--- src/rtl/score_overlay_gen_if.sv ---
// Score overlay bus: score capture strobes, pixel coordinates in, overlay pixel and status out.
interface score_overlay_gen_if #(
  parameter int unsigned SCORE_W = 14
);
  logic [SCORE_W-1:0] score;
  logic               score_valid;
  logic               frame_start;
  logic [9:0]         x_pixel;
  logic [9:0]         y_pixel;
  logic [11:0]        score_text;
  logic               text_on;
  logic               busy;

  // Driver side: the video timing / game logic that feeds the renderer.
  modport master (
    output score, score_valid, frame_start, x_pixel, y_pixel,
    input  score_text, text_on, busy
  );

  // Renderer side.
  modport slave (
    input  score, score_valid, frame_start, x_pixel, y_pixel,
    output score_text, text_on, busy
  );
endinterface

--- src/rtl/score_overlay_gen.sv ---
// On-screen score renderer. A binary score is clamped and latched. At most once per frame it is
// converted to BCD by a sequential double-dabble engine. The result is drawn from an 8x8 font,
// scaled by 2^SCALE_LOG2, with leading zeros blanked, through a 2-stage registered pixel pipeline.
// Optional: define SCORE_BLINK_EN to blink the digits for 24 frames after the value changes.
module score_overlay_gen #(
  parameter int unsigned SCORE_W    = 14,
  parameter int unsigned DIGITS     = 4,
  parameter int unsigned TEXT_X     = 500,
  parameter int unsigned TEXT_Y     = 400,
  parameter int unsigned SCALE_LOG2 = 0,
  parameter logic [11:0] FG_COLOR   = 12'hFFF
) (
  input  logic                clk,
  input  logic                reset_n,
  score_overlay_gen_if.slave  bus
);

  function automatic int unsigned pow10(input int unsigned n);
    int unsigned r;
    r = 1;
    for (int unsigned i = 0; i < n; i++) r = r * 10;
    return r;
  endfunction

  localparam int unsigned BcdW  = 4 * DIGITS;
  localparam int unsigned CntW  = $clog2(SCORE_W + 1);
  localparam int unsigned CellW = 8 << SCALE_LOG2;
  localparam logic [SCORE_W-1:0] MaxScore = SCORE_W'(pow10(DIGITS) - 1);
  localparam logic [10:0] XLo  = 11'(TEXT_X);
  localparam logic [10:0] YLo  = 11'(TEXT_Y);
  localparam logic [10:0] BoxW = 11'(DIGITS * CellW);
  localparam logic [10:0] BoxH = 11'(CellW);

  typedef enum logic [1:0] {StIdle, StConvert, StDone} state_e;

  state_e              state_q, state_d;
  logic [CntW-1:0]     cnt_q, cnt_d;
  logic [SCORE_W-1:0]  bin_q, bin_d;
  logic [BcdW-1:0]     bcd_q, bcd_d;
  logic [BcdW-1:0]     disp_q, disp_d;
  logic [SCORE_W-1:0]  pending_q, pending_d;
  logic                dirty_q, dirty_d;
  logic [SCORE_W-1:0]  score_clamped;
  logic [BcdW-1:0]     adj;
  logic [BcdW+SCORE_W-1:0] shifted;
  logic                gate;

  assign score_clamped = (bus.score > MaxScore) ? MaxScore : bus.score;
  assign bus.busy      = (state_q != StIdle);

  // Conversion FSM and capture registers.
  always_ff @(posedge clk or negedge reset_n) begin
    if (!reset_n) begin
      state_q   <= StIdle;
      cnt_q     <= '0;
      bin_q     <= '0;
      bcd_q     <= '0;
      disp_q    <= '0;
      pending_q <= '0;
      dirty_q   <= 1'b0;
    end else begin
      state_q   <= state_d;
      cnt_q     <= cnt_d;
      bin_q     <= bin_d;
      bcd_q     <= bcd_d;
      disp_q    <= disp_d;
      pending_q <= pending_d;
      dirty_q   <= dirty_d;
    end
  end

  // Next-state: capture, frame-start launch, add-3-then-shift steps, result commit.
  always_comb begin
    state_d   = state_q;
    cnt_d     = cnt_q;
    bin_d     = bin_q;
    bcd_d     = bcd_q;
    disp_d    = disp_q;
    pending_d = pending_q;
    dirty_d   = dirty_q;
    adj       = bcd_q;
    shifted   = '0;

    // A score arriving while busy waits in pending for the next frame.
    if (bus.score_valid) begin
      pending_d = score_clamped;
      dirty_d   = 1'b1;
    end

    unique case (state_q)
      StIdle: begin
        if (bus.frame_start && (dirty_q || bus.score_valid)) begin
          // A coincident strobe bypasses pending and is consumed right away.
          bin_d   = bus.score_valid ? score_clamped : pending_q;
          bcd_d   = '0;
          cnt_d   = '0;
          dirty_d = 1'b0;
          state_d = StConvert;
        end
      end
      StConvert: begin
        for (int i = 0; i < int'(DIGITS); i++) begin
          if (bcd_q[4*i +: 4] >= 4'd5) adj[4*i +: 4] = bcd_q[4*i +: 4] + 4'd3;
        end
        shifted        = {adj, bin_q} << 1;
        {bcd_d, bin_d} = shifted;
        cnt_d          = cnt_q + 1'b1;
        if (cnt_q == CntW'(SCORE_W - 1)) state_d = StDone;
      end
      StDone: begin
        disp_d  = bcd_q;
        state_d = StIdle;
      end
      default: state_d = StIdle;
    endcase
  end

`ifdef SCORE_BLINK_EN
  logic [4:0] blink_q, blink_d;

  // Blink frame counter: reloaded when a new value is committed, counts down per frame.
  always_ff @(posedge clk or negedge reset_n) begin
    if (!reset_n) blink_q <= '0;
    else          blink_q <= blink_d;
  end

  // Counter next-state; a commit takes priority over the frame decrement.
  always_comb begin
    blink_d = blink_q;
    if (bus.frame_start && (blink_q != 5'd0)) blink_d = blink_q - 5'd1;
    if ((state_q == StDone) && (bcd_q != disp_q)) blink_d = 5'd24;
  end

  assign gate = (blink_q != 5'd0) && blink_q[2];
`else
  assign gate = 1'b0;
`endif

  // Render stage 1: box test and glyph coordinates, all relative to the box origin.
  logic [10:0] dx, dy;
  logic        in_box_d, in_box_q;
  logic [2:0]  digit_d, digit_q, row_d, row_q, col_d, col_q;

  always_comb begin
    dx       = {1'b0, bus.x_pixel} - XLo;
    dy       = {1'b0, bus.y_pixel} - YLo;
    in_box_d = ({1'b0, bus.x_pixel} >= XLo) && (dx < BoxW) &&
               ({1'b0, bus.y_pixel} >= YLo) && (dy < BoxH);
    digit_d  = 3'(dx >> (3 + SCALE_LOG2));
    col_d    = 3'(dx >> SCALE_LOG2);
    row_d    = 3'(dy >> SCALE_LOG2);
  end

  // Stage 1 pipeline registers.
  always_ff @(posedge clk or negedge reset_n) begin
    if (!reset_n) begin
      in_box_q <= 1'b0;
      digit_q  <= '0;
      row_q    <= '0;
      col_q    <= '0;
    end else begin
      in_box_q <= in_box_d;
      digit_q  <= digit_d;
      row_q    <= row_d;
      col_q    <= col_d;
    end
  end

  // Glyph rows, row 0 in the top byte; row 7 is the inter-line gap.
  function automatic logic [7:0] font_row(input logic [3:0] d, input logic [2:0] r);
    logic [63:0] g;
    case (d)
      4'd0:    g = 64'h3C666E7666663C00;
      4'd1:    g = 64'h1838181818187E00;
      4'd2:    g = 64'h3C66060C30607E00;
      4'd3:    g = 64'h3C66061C06663C00;
      4'd4:    g = 64'h0C1C3C6C7E0C0C00;
      4'd5:    g = 64'h7E607C0606663C00;
      4'd6:    g = 64'h3C60607C66663C00;
      4'd7:    g = 64'h7E060C1830303000;
      4'd8:    g = 64'h3C66663C66663C00;
      4'd9:    g = 64'h3C66663E060C3800;
      default: g = 64'h0;
    endcase
    return g[8*(7 - int'(r)) +: 8];
  endfunction

  // Stage 2: digit select, leading-zero blanking, font lookup and gating.
  logic [DIGITS-1:0] blank_digit;
  logic              zero_run;
  logic [3:0]        nib;
  logic              blank;
  logic [7:0]        glyph;
  logic              lit;

  always_comb begin
    zero_run    = 1'b1;
    blank_digit = '0;
    nib         = '0;
    blank       = 1'b0;
    for (int i = 0; i < int'(DIGITS); i++) begin
      zero_run       = zero_run && (disp_q[4*(int'(DIGITS)-1-i) +: 4] == 4'd0);
      blank_digit[i] = zero_run && (i != int'(DIGITS) - 1);
      if (digit_q == 3'(i)) begin
        nib   = disp_q[4*(int'(DIGITS)-1-i) +: 4];
        blank = blank_digit[i];
      end
    end
    glyph = font_row(nib, row_q);
    lit   = in_box_q && !blank && glyph[3'd7 - col_q] && !gate;
  end

  logic [11:0] text_q;
  logic        on_q;

  // Stage 2 output registers.
  always_ff @(posedge clk or negedge reset_n) begin
    if (!reset_n) begin
      text_q <= '0;
      on_q   <= 1'b0;
    end else begin
      text_q <= lit ? FG_COLOR : 12'h000;
      on_q   <= lit;
    end
  end

  assign bus.score_text = text_q;
  assign bus.text_on    = on_q;

endmodule

--- src/flat_wrapper.sv ---
// flat-port wrapper written by rule: the top's interface ports become plain ports
module score_overlay_gen_flat 
#(
  parameter int unsigned SCORE_W    = 14,
  parameter int unsigned DIGITS     = 4,
  parameter int unsigned TEXT_X     = 500,
  parameter int unsigned TEXT_Y     = 400,
  parameter int unsigned SCALE_LOG2 = 0,
  parameter logic [11:0] FG_COLOR   = 12'hFFF
)
  (clk, reset_n, bus_score, bus_score_valid, bus_frame_start, bus_x_pixel, bus_y_pixel, bus_score_text, bus_text_on, bus_busy);
  score_overlay_gen_if #(.SCORE_W(SCORE_W)) bus_i ();
  input  logic clk;
  input  logic reset_n;
  input wire logic [$bits(bus_i.score)-1:0] bus_score;
  input wire logic [$bits(bus_i.score_valid)-1:0] bus_score_valid;
  input wire logic [$bits(bus_i.frame_start)-1:0] bus_frame_start;
  input wire logic [$bits(bus_i.x_pixel)-1:0] bus_x_pixel;
  input wire logic [$bits(bus_i.y_pixel)-1:0] bus_y_pixel;
  output wire logic [$bits(bus_i.score_text)-1:0] bus_score_text;
  output wire logic [$bits(bus_i.text_on)-1:0] bus_text_on;
  output wire logic [$bits(bus_i.busy)-1:0] bus_busy;
  assign bus_i.score = bus_score;
  assign bus_i.score_valid = bus_score_valid;
  assign bus_i.frame_start = bus_frame_start;
  assign bus_i.x_pixel = bus_x_pixel;
  assign bus_i.y_pixel = bus_y_pixel;
  assign bus_score_text = bus_i.score_text;
  assign bus_text_on = bus_i.text_on;
  assign bus_busy = bus_i.busy;
  score_overlay_gen #(.SCORE_W(SCORE_W), .DIGITS(DIGITS), .TEXT_X(TEXT_X), .TEXT_Y(TEXT_Y), .SCALE_LOG2(SCALE_LOG2), .FG_COLOR(FG_COLOR)) u_core (.clk(clk), .reset_n(reset_n), .bus(bus_i));
endmodule
--- config.mk ---
export PLATFORM = ihp-sg13g2
export DESIGN_NAME = score_overlay_gen_flat
export DESIGN_NICKNAME = d
export VERILOG_FILES = /design/src/rtl/score_overlay_gen_if.sv /design/src/rtl/score_overlay_gen.sv /design/src/flat_wrapper.sv
export SDC_FILE = /design/constraint.sdc
export NUM_CORES = 1
export LEC_CHECK = 0
export ABC_AREA = 1
export BUFFER_PORTS_ARGS = -buffer_cell sg13g2_buf_4
export CAP_MARGIN = 25
export CORE_UTILIZATION = 45
export CTS_BUF_LIST = sg13g2_buf_4
export DETAILED_ROUTE_END_ITERATION = 6
export PLACE_DENSITY_LB_ADDON = 0.2
export RECOVER_POWER = 100
export SLEW_MARGIN = 5
export SYNTH_ARGS = -nofsm -noshare
export SYNTH_HDL_FRONTEND = slang
export SYNTH_SLANG_ARGS = --single-unit
--- constraint.sdc ---
create_clock -name clk -period 2.1 [get_ports clk]
set_input_delay 0 -clock clk [delete_from_list [all_inputs] [get_ports clk]]
set_output_delay 0 -clock clk [all_outputs]
set_load 0.02 [all_outputs]
# Word-level counts from Yosys, hierarchy flattened
# Memory sizes are Yosys's and may differ from the RTL's.
# Cells that the tools add are included.
dict set report totals {
  register_bits 90
  romBits 672
  inputBits 38
  output_inout_bits 14
  elab_cells 90
  mem_count 1
}
dict set report classes {
  n_addsub 9
  n_lt_le_gt_ge 10
  eq_ne 8
  shifts 1
  mux 29
  reduce_logical 19
}
# name words width rd rd_ports_with_merged_regs wr line_no
set memory_table {}
lappend memory_table {{(name not given)} 16 42 1 0 0 score_overlay_gen.sv:172} ;# case (d)
# op count
set op_table {}
lappend op_table {{$shiftx A64 B32 Y8} 1}
lappend op_table {{$mux W14} 3}
lappend op_table {{$mux W4} 8}
lappend op_table {{$pmux W16 S2} 1}
lappend op_table {{$pmux W14 S2} 1}
lappend op_table {{$sub A10 B9 Y11 const B} 2}
lappend op_table {{$ge A10 B9 Y1 const B} 2}
lappend op_table {{$ge A4 B3 Y1 const B} 4}
lappend op_table {{$mux W16} 1}
lappend op_table {{$gt A14 B14 Y1 const B} 1}
lappend op_table {{$add A4 B2 Y4 const B} 3}
lappend op_table {{$logic_not A4 Y1} 3}
lappend op_table {{$mux W12} 1}
lappend op_table {{$lt A11 B4 Y1 const B} 1}
lappend op_table {{$lt A11 B6 Y1 const B} 1}
lappend op_table {{$logic_and A1 B1 Y1} 8}
lappend op_table {{$mux W1} 8}
lappend op_table {{$pmux W4 S2} 1}
lappend op_table {{$eq A3 B2 Y1 const B} 2}
lappend op_table {{$add A4 B1 Y4 const B} 1}
lappend op_table {{$eq A4 B4 Y1 const B} 1}
lappend op_table {{$lt A3 B4 Y1 const B} 1}
lappend op_table {{$mux W2} 2}
lappend op_table {{$ne A2 B1 Y1 const B} 2}
lappend op_table {{other kinds (15)} 17}

# Longest topological paths before layout
# Gate-level depths: netlist (run 1).
# An unclocked memory read counts as a cell.
dict set report depth {
  ltp_word 11
  depth_mapped 20
}

# Least setup slack after synthesis (run 1)
# Ideal clock, no wire load.
dict set report synth_path {
  path_type {register -> register}
  start {register u_core.digit_q[1]}
  end {register u_core.text_q[10], in the netlist u_core.bus.score_text[10]}
  setup_ns 0.118
  t_arrival_ns 1.297
  path_slack_ns 0.685
  path_stages_with_launch 19
  period_less_slack_ns 1.415
  cell_sequence {dfrbpq_1 > buf_16 > nand3_1 > nor2b_2 > nor2_1 > nand2_2 > buf_8 > inv_8 > nor2_2 > nand3_1 > nand2_1 > nand2_1 > nand2_1 > nand2_2 > nand2_2 > nand2_2 > nand2_2 > a21oi_2 > nor2_2}
}
dict set report synth_between {
  elab_chain_cells 11
  elab_cells_between_ends 20
}
# element line_no
set synth_lines {}
lappend synth_lines {{start, declared} score_overlay_gen.sv:142} ;# logic [2:0] digit_d, digit_q, row_d, row_q, col_d, col_q;
lappend synth_lines {{start signal, assigned} score_overlay_gen.sv:163} ;# digit_q <= digit_d;
lappend synth_lines {{$logic_not A3 Y1} score_overlay_gen.sv:204} ;# if (digit_q == 3'(i)) begin
lappend synth_lines {{$mux W4 (4 in a row)} score_overlay_gen.sv:204}
lappend synth_lines {{$mem_v2 Z16 W42} n/a}
lappend synth_lines {{$shiftx A64 B32 Y8} score_overlay_gen.sv:185} ;# return g[8*(7 - int'(r)) +: 8];
lappend synth_lines {{$bmux W1 S3} score_overlay_gen.sv:210} ;# lit = in_box_q && !blank && glyph[3'd7 - col_q] && !gate;
lappend synth_lines {{$mux W1 (implied by the code)} score_overlay_gen.sv:210}
lappend synth_lines {{$logic_and A1 B1 Y1 *} score_overlay_gen.sv:210}
lappend synth_lines {{via u_core.lit} score_overlay_gen.sv:194} ;# logic lit;
lappend synth_lines {{$mux W12 *} score_overlay_gen.sv:222} ;# text_q <= lit ? FG_COLOR : 12'h000;
lappend synth_lines {{end signal, assigned} score_overlay_gen.sv:222}
lappend synth_lines {{end, declared} score_overlay_gen.sv:213} ;# logic [11:0] text_q;
# The timed path passes the listed nets; every way through them passes the cells marked *. The select of a mux whose other input is x is not followed.
# A chain may end at the register's enable or synchronous reset.

# Worst setup path after layout (run 1)
# Ends and elaborated chain as after synthesis.

==> results of run 1 <==
report_power, final:
part / internal [mW] / switching, mW
combinational: 0.442 / 0.672
sequential: 2.56 / 0.172
clock: 0.297 / 0.322
total: 3.30 / 1.17
final cells by class:
type,count,share of cell area
repair buffers,115,0.1401
inverters,87,0.05251
clock inverters,2,0.001150
clock buffers,17,0.02606
flip-flops and latches,78,0.4036
multi-input cells,404,0.3766
metrics by stage:
stage                     setup WS, ns  instances
after floorplan                 0.6848        600
after global placement          0.3842        657
after detailed placement        0.3251        657
after CTS                       0.3136        703
after global routing            0.1162        703
final                           0.2807        703
cells by family (layout without fill, tap and decap cells):
logic type             Yosys count  after routing  synth area share
flip-flops                      78             78            0.4668
buffers and inverters          118            221           0.09775
multiplexers                     1              1          0.002217
AO/OA/AOI/OAI                  108            108            0.1295
XOR/XNOR                         6              6           0.01064
AND/OR/NAND/NOR                289            289            0.2930
cell usage after synthesis:
| cell | instances |
|---|---|
| sg13g2_inv_4 | 2 |
| sg13g2_mux2_1 | 1 |
| sg13g2_nor3_1 | 9 |
| sg13g2_nand2_2 | 25 |
| sg13g2_nor2_2 | 14 |
| sg13g2_dfrbpq_1 | 78 |
| sg13g2_nor2_1 | 63 |
| sg13g2_nor4_1 | 3 |
| sg13g2_a22oi_1 | 26 |
| sg13g2_buf_16 | 1 |
| sg13g2_buf_8 | 2 |
| sg13g2_and2_1 | 1 |
| sg13g2_buf_4 | 1 |
| sg13g2_nand4_1 | 3 |
| sg13g2_inv_1 | 84 |
| sg13g2_a221oi_1 | 3 |
| sg13g2_a21o_1 | 2 |
| sg13g2_xnor2_1 | 6 |
| sg13g2_nand2_1 | 111 |
| sg13g2_a21oi_2 | 2 |
| sg13g2_inv_8 | 1 |
| sg13g2_nor3_2 | 1 |
| sg13g2_nand2b_1 | 4 |
| sg13g2_buf_1 | 27 |
| sg13g2_nor2b_1 | 9 |
| sg13g2_nor2b_2 | 1 |
| sg13g2_nand3_1 | 45 |
| sg13g2_o21ai_1 | 54 |
| sg13g2_a21oi_1 | 21 |
metal layers:
metal   part of all wire  up-vias
Metal1                 -     2182
Metal2              0.58     1933
Metal3              0.40       65
Metal4             0.023        4
Metal5            0.0012        -
state kept, by name (all words and copies together) (netlist names), 2 cells and up:
register	flops
u_core.row_q	3
u_core.digit_q	3
u_core.bcd_q	16
u_core.bin_q	14
u_core.state_q	2
u_core.cnt_q	4
u_core.pending_q	14
u_core.col_q	3
u_core.disp_q	16
timing repair:
action,4_1_cts,5_1_grt
hold endpoints to repair,23,0
hold buffers,27,0
gates resized for setup,0,0
worst max-delay path, stage by stage, from the launching register on:
cell             delay [ns]
sg13g2_dfrbpq_1        0.26
sg13g2_buf_1           0.17
sg13g2_inv_1           0.08
sg13g2_nand3_1         0.05
sg13g2_nand2_1         0.06
sg13g2_nor2_2          0.14
sg13g2_buf_1           0.15
sg13g2_nand2_2         0.10
sg13g2_nor2_2          0.15
sg13g2_nand3_1         0.14
sg13g2_nand2_1         0.06
sg13g2_nand2_1         0.05
sg13g2_nand2_1         0.05
sg13g2_nand2_2         0.05
sg13g2_nand2_2         0.04
sg13g2_nand2_2         0.04
sg13g2_nand2_2         0.03
sg13g2_a21oi_2         0.05
sg13g2_nor2_2          0.04
final timing paths:
kind	slack, ns	end
setup / recovery	0.28	u_core.bus.score_text[10]
hold / removal	0.01	u_core.pending_q[7]
setup reg to reg	0.28	u_core.bus.score_text[10]
hold reg to reg	0.30	u_core.state_q[1]
max in group asynchronous	1.21	u_core.bcd_q[10]
min in group asynchronous	0.40	u_core.bin_q[1]
==> results.md, run 1 <==
- The layer flagged by global routing as most heavily used is Metal2.
- Summed over all cells, the static leakage comes to 568.0 nW.
- The maximum buffer depth of the clock tree is 2.
- The clock root buffer is sg13g2_buf_4.
- Post-CTS timing repair inserted 0 buffers for setup.
- The library cell used most frequently in the layout, excluding fill and tap cells, is sg13g2_nand2_1.
- sg13g2_dfrbpq_1 takes more of the synthesized area than any other cell.
- The setup TNS is 0 ns.
- The share of cells above drive strength 1 is 0.1294.
- The total of endpoints with negative setup slack in the final report is 0.
- After floorplanning, the core was sized to cover 17780 um^2.
- The worst min-delay path class is in2reg.
- The initial antenna violation count was 0.
- Setup repair after global routing left no endpoint under its margin.
- TritonCTS built the clock tree.
- The area growth from synthesis to layout is 15.65%.
- The post-layout minimum cycle time is 1.819 ns.
- The combined global-route utilization of all metal layers is 0.07346.
- The sequential cell area fraction in the yosys report is 0.4668.
- Measured in cells, the most critical reg-to-reg path has a length of 18.
- Clock latency on the worst-skew pair, taken at its later pin, is 0.28 ns.
- The end-of-flow core utilization is 0.5324.
- Counting flops and latches in the post-synthesis netlist gives 78.
- The overflow left after global routing is 0.
- The number of buffer cells added on primary ports is 51.
- For this run, the number of Yosys warnings is 1.
- Headroom to the max-slew limit came out at 0.8705.
- Dividing the final minimum period by the clock period gives 0.8663.
- The mean post-synth cell area is 13.64 um^2.
- The global-route wire length before repair is 25.13 mm.
- For this configuration, the core starts out at a cell density of 0.4604.
- The multi-input gate area in the final layout is 3565 um^2.
- The critical path startpoint category is a flip-flop.
- Along the worst path, the maximum fanout reaches 7.
- The wire length on Metal2 is 8.695 mm.
- The floorplan step set the die height to 169.9 um.
- Detailed routing inserted a total of 4184 vias.
- The floorplan step defined a die boundary enclosing 28860 um^2.
- The area share of the largest cell type after synthesis is 0.4668.
- Along the worst hold path, the cell count comes to 5.
- 52 I/O pins were placed.
- The mapped netlist covers 8187 um^2.
- The number of nets in the synthesized netlist is 638.
- The overall power of the completed layout is 4.470 mW.
- The startpoint of the worst-slack reg-to-reg timing path is u_core.digit_q[1].
- The final setup skew is 0.005119 ns.
- The finished layout cell area is 9468 um^2.
- The flow inserted 0 tap cells.
- The max-slew violation count is 0.
- The flow ran to the end, but the final reports show violations.
- In the layout the commonest cells are sg13g2_nand2_1, sg13g2_inv_1, sg13g2_dfrbpq_1.
- The first routing iteration left 214 violations.
- The level count of the clock H-tree is 4.
- The critical path class is reg2reg.
- The instance area after placement is 8892 um^2.
- For the pin with the worst max-slew slack, the measured transition is 0.3246 ns.
- Synthesis instantiated 29 different standard cells from the library.
- Tracing the worst setup path back leads to its startpoint at u_core.digit_q[1].
- The global-route Metal4 utilization is 0.0003164.
- The worst path required time is 2.26 ns.
- For this run, design rule violations remaining after detail routing come to 0.
- Across the run, the number of max-cap violations was 0.
- The startpoint identified for the worst hold timing path is bus_score[7].
- The average wire per standard cell is 21.45 um.
- The worst setup path is captured at a flip-flop.
- For this run, global-route usage on Metal2 was measured as 0.1968.
- The post-CTS clock slew at the launch and capture registers of the worst setup and hold paths is 0.04 ns.
- After technology mapping, the gate count stands at 600.
- The count of antenna diodes in the layout is 0.
- Entering global routing, the biggest net connects 17 pins.
- The horizontal die dimension is 169.9 um.
- Once detailed placement completed, the half-perimeter wirelength came to 11.72 mm.
- The via count of the first global-routing pass was 4239.
- The number of max-fanout violations in the final report is 1.
- Counting the buffers created by CTS gives 17.
- The count of final hold-check violations came to 0.
- Fill cells in the final layout number 1024.
- The worst path arrival time is 1.98 ns.
- The number of iterations in the first detailed-routing pass is 4.
- The tightest hold path in the finished design has a slack of 0.01060 ns.
- The final reports fail on fanout limit.
- The final net count is 741.
- The number of clock sinks is 78.
- The Metal3 wirelength from detailed routing is 6.020 mm.
- Dividing total power by cell area gives a power density of 472.1 nW/um^2.
- Once detail routing completed, the nets flagged for antenna violations numbered 0.
- After detailed routing, the number of vias per cell comes to 5.952.
- The maximum vdd drop is 6.355 mV.
- The placer congestion estimate is 0.4972.
- In the post-synthesis netlist, the biggest area contributors are sg13g2_dfrbpq_1, sg13g2_nand2_1, sg13g2_o21ai_1.
- The highest achievable clock rate is 549.7 MHz.
- The routed design uses 346 um of Metal4 wire.
- Summed over all layers, the routed wires come to 15.08 mm.
- The register area is 3821 um^2.
- The Metal3 routing resource usage after global routing is 0.1069.
- The cell row count is 35.
Power figures use the tool's default switching activity.
==> run 2, diff against run 1 <==
--- a/config.mk
+++ b/config.mk
@@ -8,6 +8,7 @@
 export ABC_AREA = 1
 export BUFFER_PORTS_ARGS = -buffer_cell sg13g2_buf_4
 export CAP_MARGIN = 25
+export CORE_MARGIN = 20
 export CORE_UTILIZATION = 45
 export CTS_BUF_LIST = sg13g2_buf_4
 export DETAILED_ROUTE_END_ITERATION = 6
==> run 2 against run 1 <==
The run still ends with fanout limit unresolved. Combinational power about the same. Critical endpoint unchanged. Sequential power about the same. Die area rose by 6.0%. Largest power group unchanged. Critical path type unchanged.
==> results.md, run 2 (synthesis gave the netlist of run 1 again) <==
- The number of iterations in the first detailed-routing pass is 5 (was 4).
- The max-cap violation count came to 0 (unchanged).
- The finished layout cell area is 9468 um^2 (unchanged).
- The number of clock sinks is 78 (unchanged).
- The number of max-fanout violations in the final report is 1 (unchanged).
- RSZ-0062 raised after global routing: no (unchanged).
- The share of cells above drive strength 1 is 0.1294 (unchanged).
- The clock insertion delay at the later pin of the skew report is 0.28 ns (about the same).
- The post-CTS clock slew at the launch and capture registers of the worst setup and hold paths was 0.04 ns (about the same).
- The horizontal die dimension is 174.9 um (was 169.9 um).
- The number of fill cells in the layout is 999 (was 1024).
- The total DRC errors in the routed layout is 0 (unchanged).
- The startpoint of the worst-slack reg-to-reg timing path is u_core.digit_q[1] (unchanged).
- The die outline height is 174.9 um (was 169.9 um).
- The number of cells in the finished layout apart from fillers is 703 (unchanged).
- The cell depth of the worst min-delay path is 4 (was 5).
- The core footprint is 17270 um^2 (was 17780 um^2).
- The maximum buffer depth of the clock tree is 2 (unchanged).
- The overflow left after global routing is 0 (unchanged).
- The post-cts hold buffer count is 27 (unchanged).
- The number of vias in the routed layout is 4209 (was 4184).
- The count of antenna diodes in the layout came to 0 (unchanged).
- The half-perimeter wire length of the detailed placement result was 12.04 mm (was 11.72 mm).
- The post-layout minimum cycle time is 1.811 ns (was 1.819 ns).
- The cell count of the worst reg-to-reg path is 18 (unchanged).
- The average wire per standard cell was 21.85 um (was 21.45 um).
- The well-tap cell count is 0 (unchanged).
- The worst path required time is 2.27 ns (was 2.26 ns).
- The critical path startpoint category is a flip-flop (unchanged).
- The static power due to leakage was 534.0 nW (was 568.0 nW).
- The effective utilization at floorplan was 0.4739 (was 0.4604).
- The critical hold path startpoint is bus_score[13] (was bus_score[7]).
- Top library cells by usage in the layout, fill and taps aside: sg13g2_nand2_1, sg13g2_inv_1, sg13g2_dfrbpq_1 (unchanged).
- The final net count was 741 (unchanged).
- The capture endpoint of the worst hold path was u_core.pending_q[11] (was u_core.pending_q[7]).
- The overall die area came to 30580 um^2 (was 28860 um^2).
- The final critical-path share of the clock period is 0.8626 (was 0.8663).
- The number of gates given a new drive strength after cts was 0 (unchanged).
- The power per cell area came to 472.8 nW/um^2 (was 472.1 nW/um^2).
- The critical path class is reg2reg (unchanged).
- Result of the run: finished with violations (unchanged).
- The I/O pin total is 52 (unchanged).
- The reg-to-reg setup timing slack is 0.29 ns (was 0.28 ns).
- The global-route wire length before repair was 25.38 mm (was 25.13 mm).
- The overall power of the completed layout is 4.476 mW (was 4.470 mW).
- The maximum number of pins on one net before global-route repair came to 17 (unchanged).
- The clock root buffer is sg13g2_buf_4 (unchanged).
- The largest fanout on the critical path came to 7 (unchanged).
- The post-detailed-route via-to-cell ratio is 5.987 (was 5.952).
- The clock buffer count from CTS was 17 (unchanged).
- The first-iteration detailed-routing DRC count is 278 (was 214).
- The pre-CTS setup slack is 0.3306 ns (was 0.3251 ns).
- The combined global-route utilization of all metal layers is 0.06973 (was 0.07346).
- The kind of capture point of the worst setup path is a flip-flop (unchanged).
- The level count of the clock H-tree was 4 (unchanged).
- The worst min-delay path class was in2reg (unchanged).
- The cell row count is 34 (was 35).
- The headroom to the max-slew limit came to 0.8983 (was 0.8705).
- The count of final hold-check violations was 0 (unchanged).
- The TritonCTS clock tree is built (unchanged).
- The area growth from synthesis to layout is 15.65% (unchanged).
- The cell total after placement is 657 (unchanged).
- The smallest setup slack after layout came to 0.2886 ns (was 0.2807 ns).
- The initial antenna violation count is 0 (unchanged).
- The slew at the pin with the worst max-slew slack is 0.2550 ns (was 0.3246 ns).
- The count of buffers added by post-CTS timing repair for setup is 0 (unchanged).
- The worst path arrival time was 1.98 ns (about the same).
- The final setup skew was 0.006563 ns (was 0.005119 ns).
- The placer congestion estimate is 0.5083 (was 0.4972).
- Registers with the highest flip-flop counts: u_core.bcd_q x16, u_core.disp_q x16 (unchanged).
- The instance area after placement is 8894 um^2 (was 8892 um^2).
- The endpoint of the most critical register-to-register path is u_core.bus.score_text[10] (unchanged).
- The sum of routed wire length over all layers is 15.36 mm (was 15.08 mm).
- The residual antenna-violating net count after detailed routing is 0 (unchanged).
- The maximum vdd drop is 6.266 mV (was 6.355 mV).
- The via count of the first global-routing pass was 4149 (was 4239).
- The total of endpoints with negative setup slack in the final report is 0 (unchanged).
- Violations in the final reports: fanout limit (unchanged).
- The most common cell after layout, fill and taps aside is sg13g2_nand2_1 (unchanged).
- The max-slew violation count is 0 (unchanged).
- The highest achievable clock rate came to 552.1 MHz (was 549.7 MHz).
- The number of buffer cells added on primary ports is 51 (unchanged).
- The setup TNS is 0 ns (unchanged).
[run 2: cell counts in the layout (fill, tap and decap cells not counted)]
No cell type changed its count.
[run 2: worst max path at each step]
stage / start / endpoint / slack, ns / cells past startpoint
after floorplan: u_core.digit_q[1] / u_core.bus.score_text[10] / 0.68 / 18
after global placement: u_core.digit_q[1] / u_core.bus.score_text[10] / 0.36 / 18
after detailed placement: u_core.digit_q[1] / u_core.bus.score_text[10] / 0.33 / 18
after CTS: u_core.digit_q[1] / u_core.bus.score_text[10] / 0.32 / 18
after global routing: u_core.digit_q[1] / u_core.bus.score_text[10] / 0.13 / 17
final: u_core.digit_q[1] / u_core.bus.score_text[10] / 0.29 / 18
[run 2: critical path: stages, from the launching register on]
cell	delay [ns]
sg13g2_dfrbpq_1	0.23
sg13g2_buf_1	0.18
sg13g2_inv_1	0.09
sg13g2_nand3_1	0.06
sg13g2_nand2_1	0.07
sg13g2_nor2_2	0.14
sg13g2_buf_1	0.16
sg13g2_nand2_2	0.10
sg13g2_nor2_2	0.14
sg13g2_nand3_1	0.13
sg13g2_nand2_1	0.05
sg13g2_nand2_1	0.05
sg13g2_nand2_1	0.05
sg13g2_nand2_2	0.05
sg13g2_nand2_2	0.04
sg13g2_nand2_2	0.04
sg13g2_nand2_2	0.03
sg13g2_a21oi_2	0.05
sg13g2_nor2_2	0.04
[run 2: layout make-up]
class | instances | area [um^2] | share of cell area
Inverter | 87 | 497.1 | 0.05251
Timing Repair Buffer | 115 | 1326 | 0.1401
Clock buffer | 17 | 246.8 | 0.02606
Sequential cell | 78 | 3821 | 0.4036
Multi-Input combinational cell | 404 | 3565 | 0.3766
Clock inverter | 2 | 10.89 | 0.001150
[run 2: metrics by stage]
step / hold WS (ns) / util
after CTS: 0.007104 / 0.5554
final: 0.01693 / 0.5481
after global placement: 0.09255 / 0.5149
after floorplan: 0.03223 / -
after detailed placement: 0.09215 / 0.5149
after global routing: 0.01097 / 0.5481
[run 2: where the power goes]
group	switching, mW	internal [mW]
clock	0.321	0.297
sequential	0.173	2.56
combinational	0.678	0.442
total	1.17	3.30
[run 2: layer usage]
layer | track usage | vias to the layer above | routed length [um]
Metal5 | 0 | - | 47
Metal2 | 0.1909 | 1868 | 8500
Metal3 | 0.09779 | 144 | 6087
Metal1 | - | 2191 | -
Metal4 | 0.001616 | 6 | 728
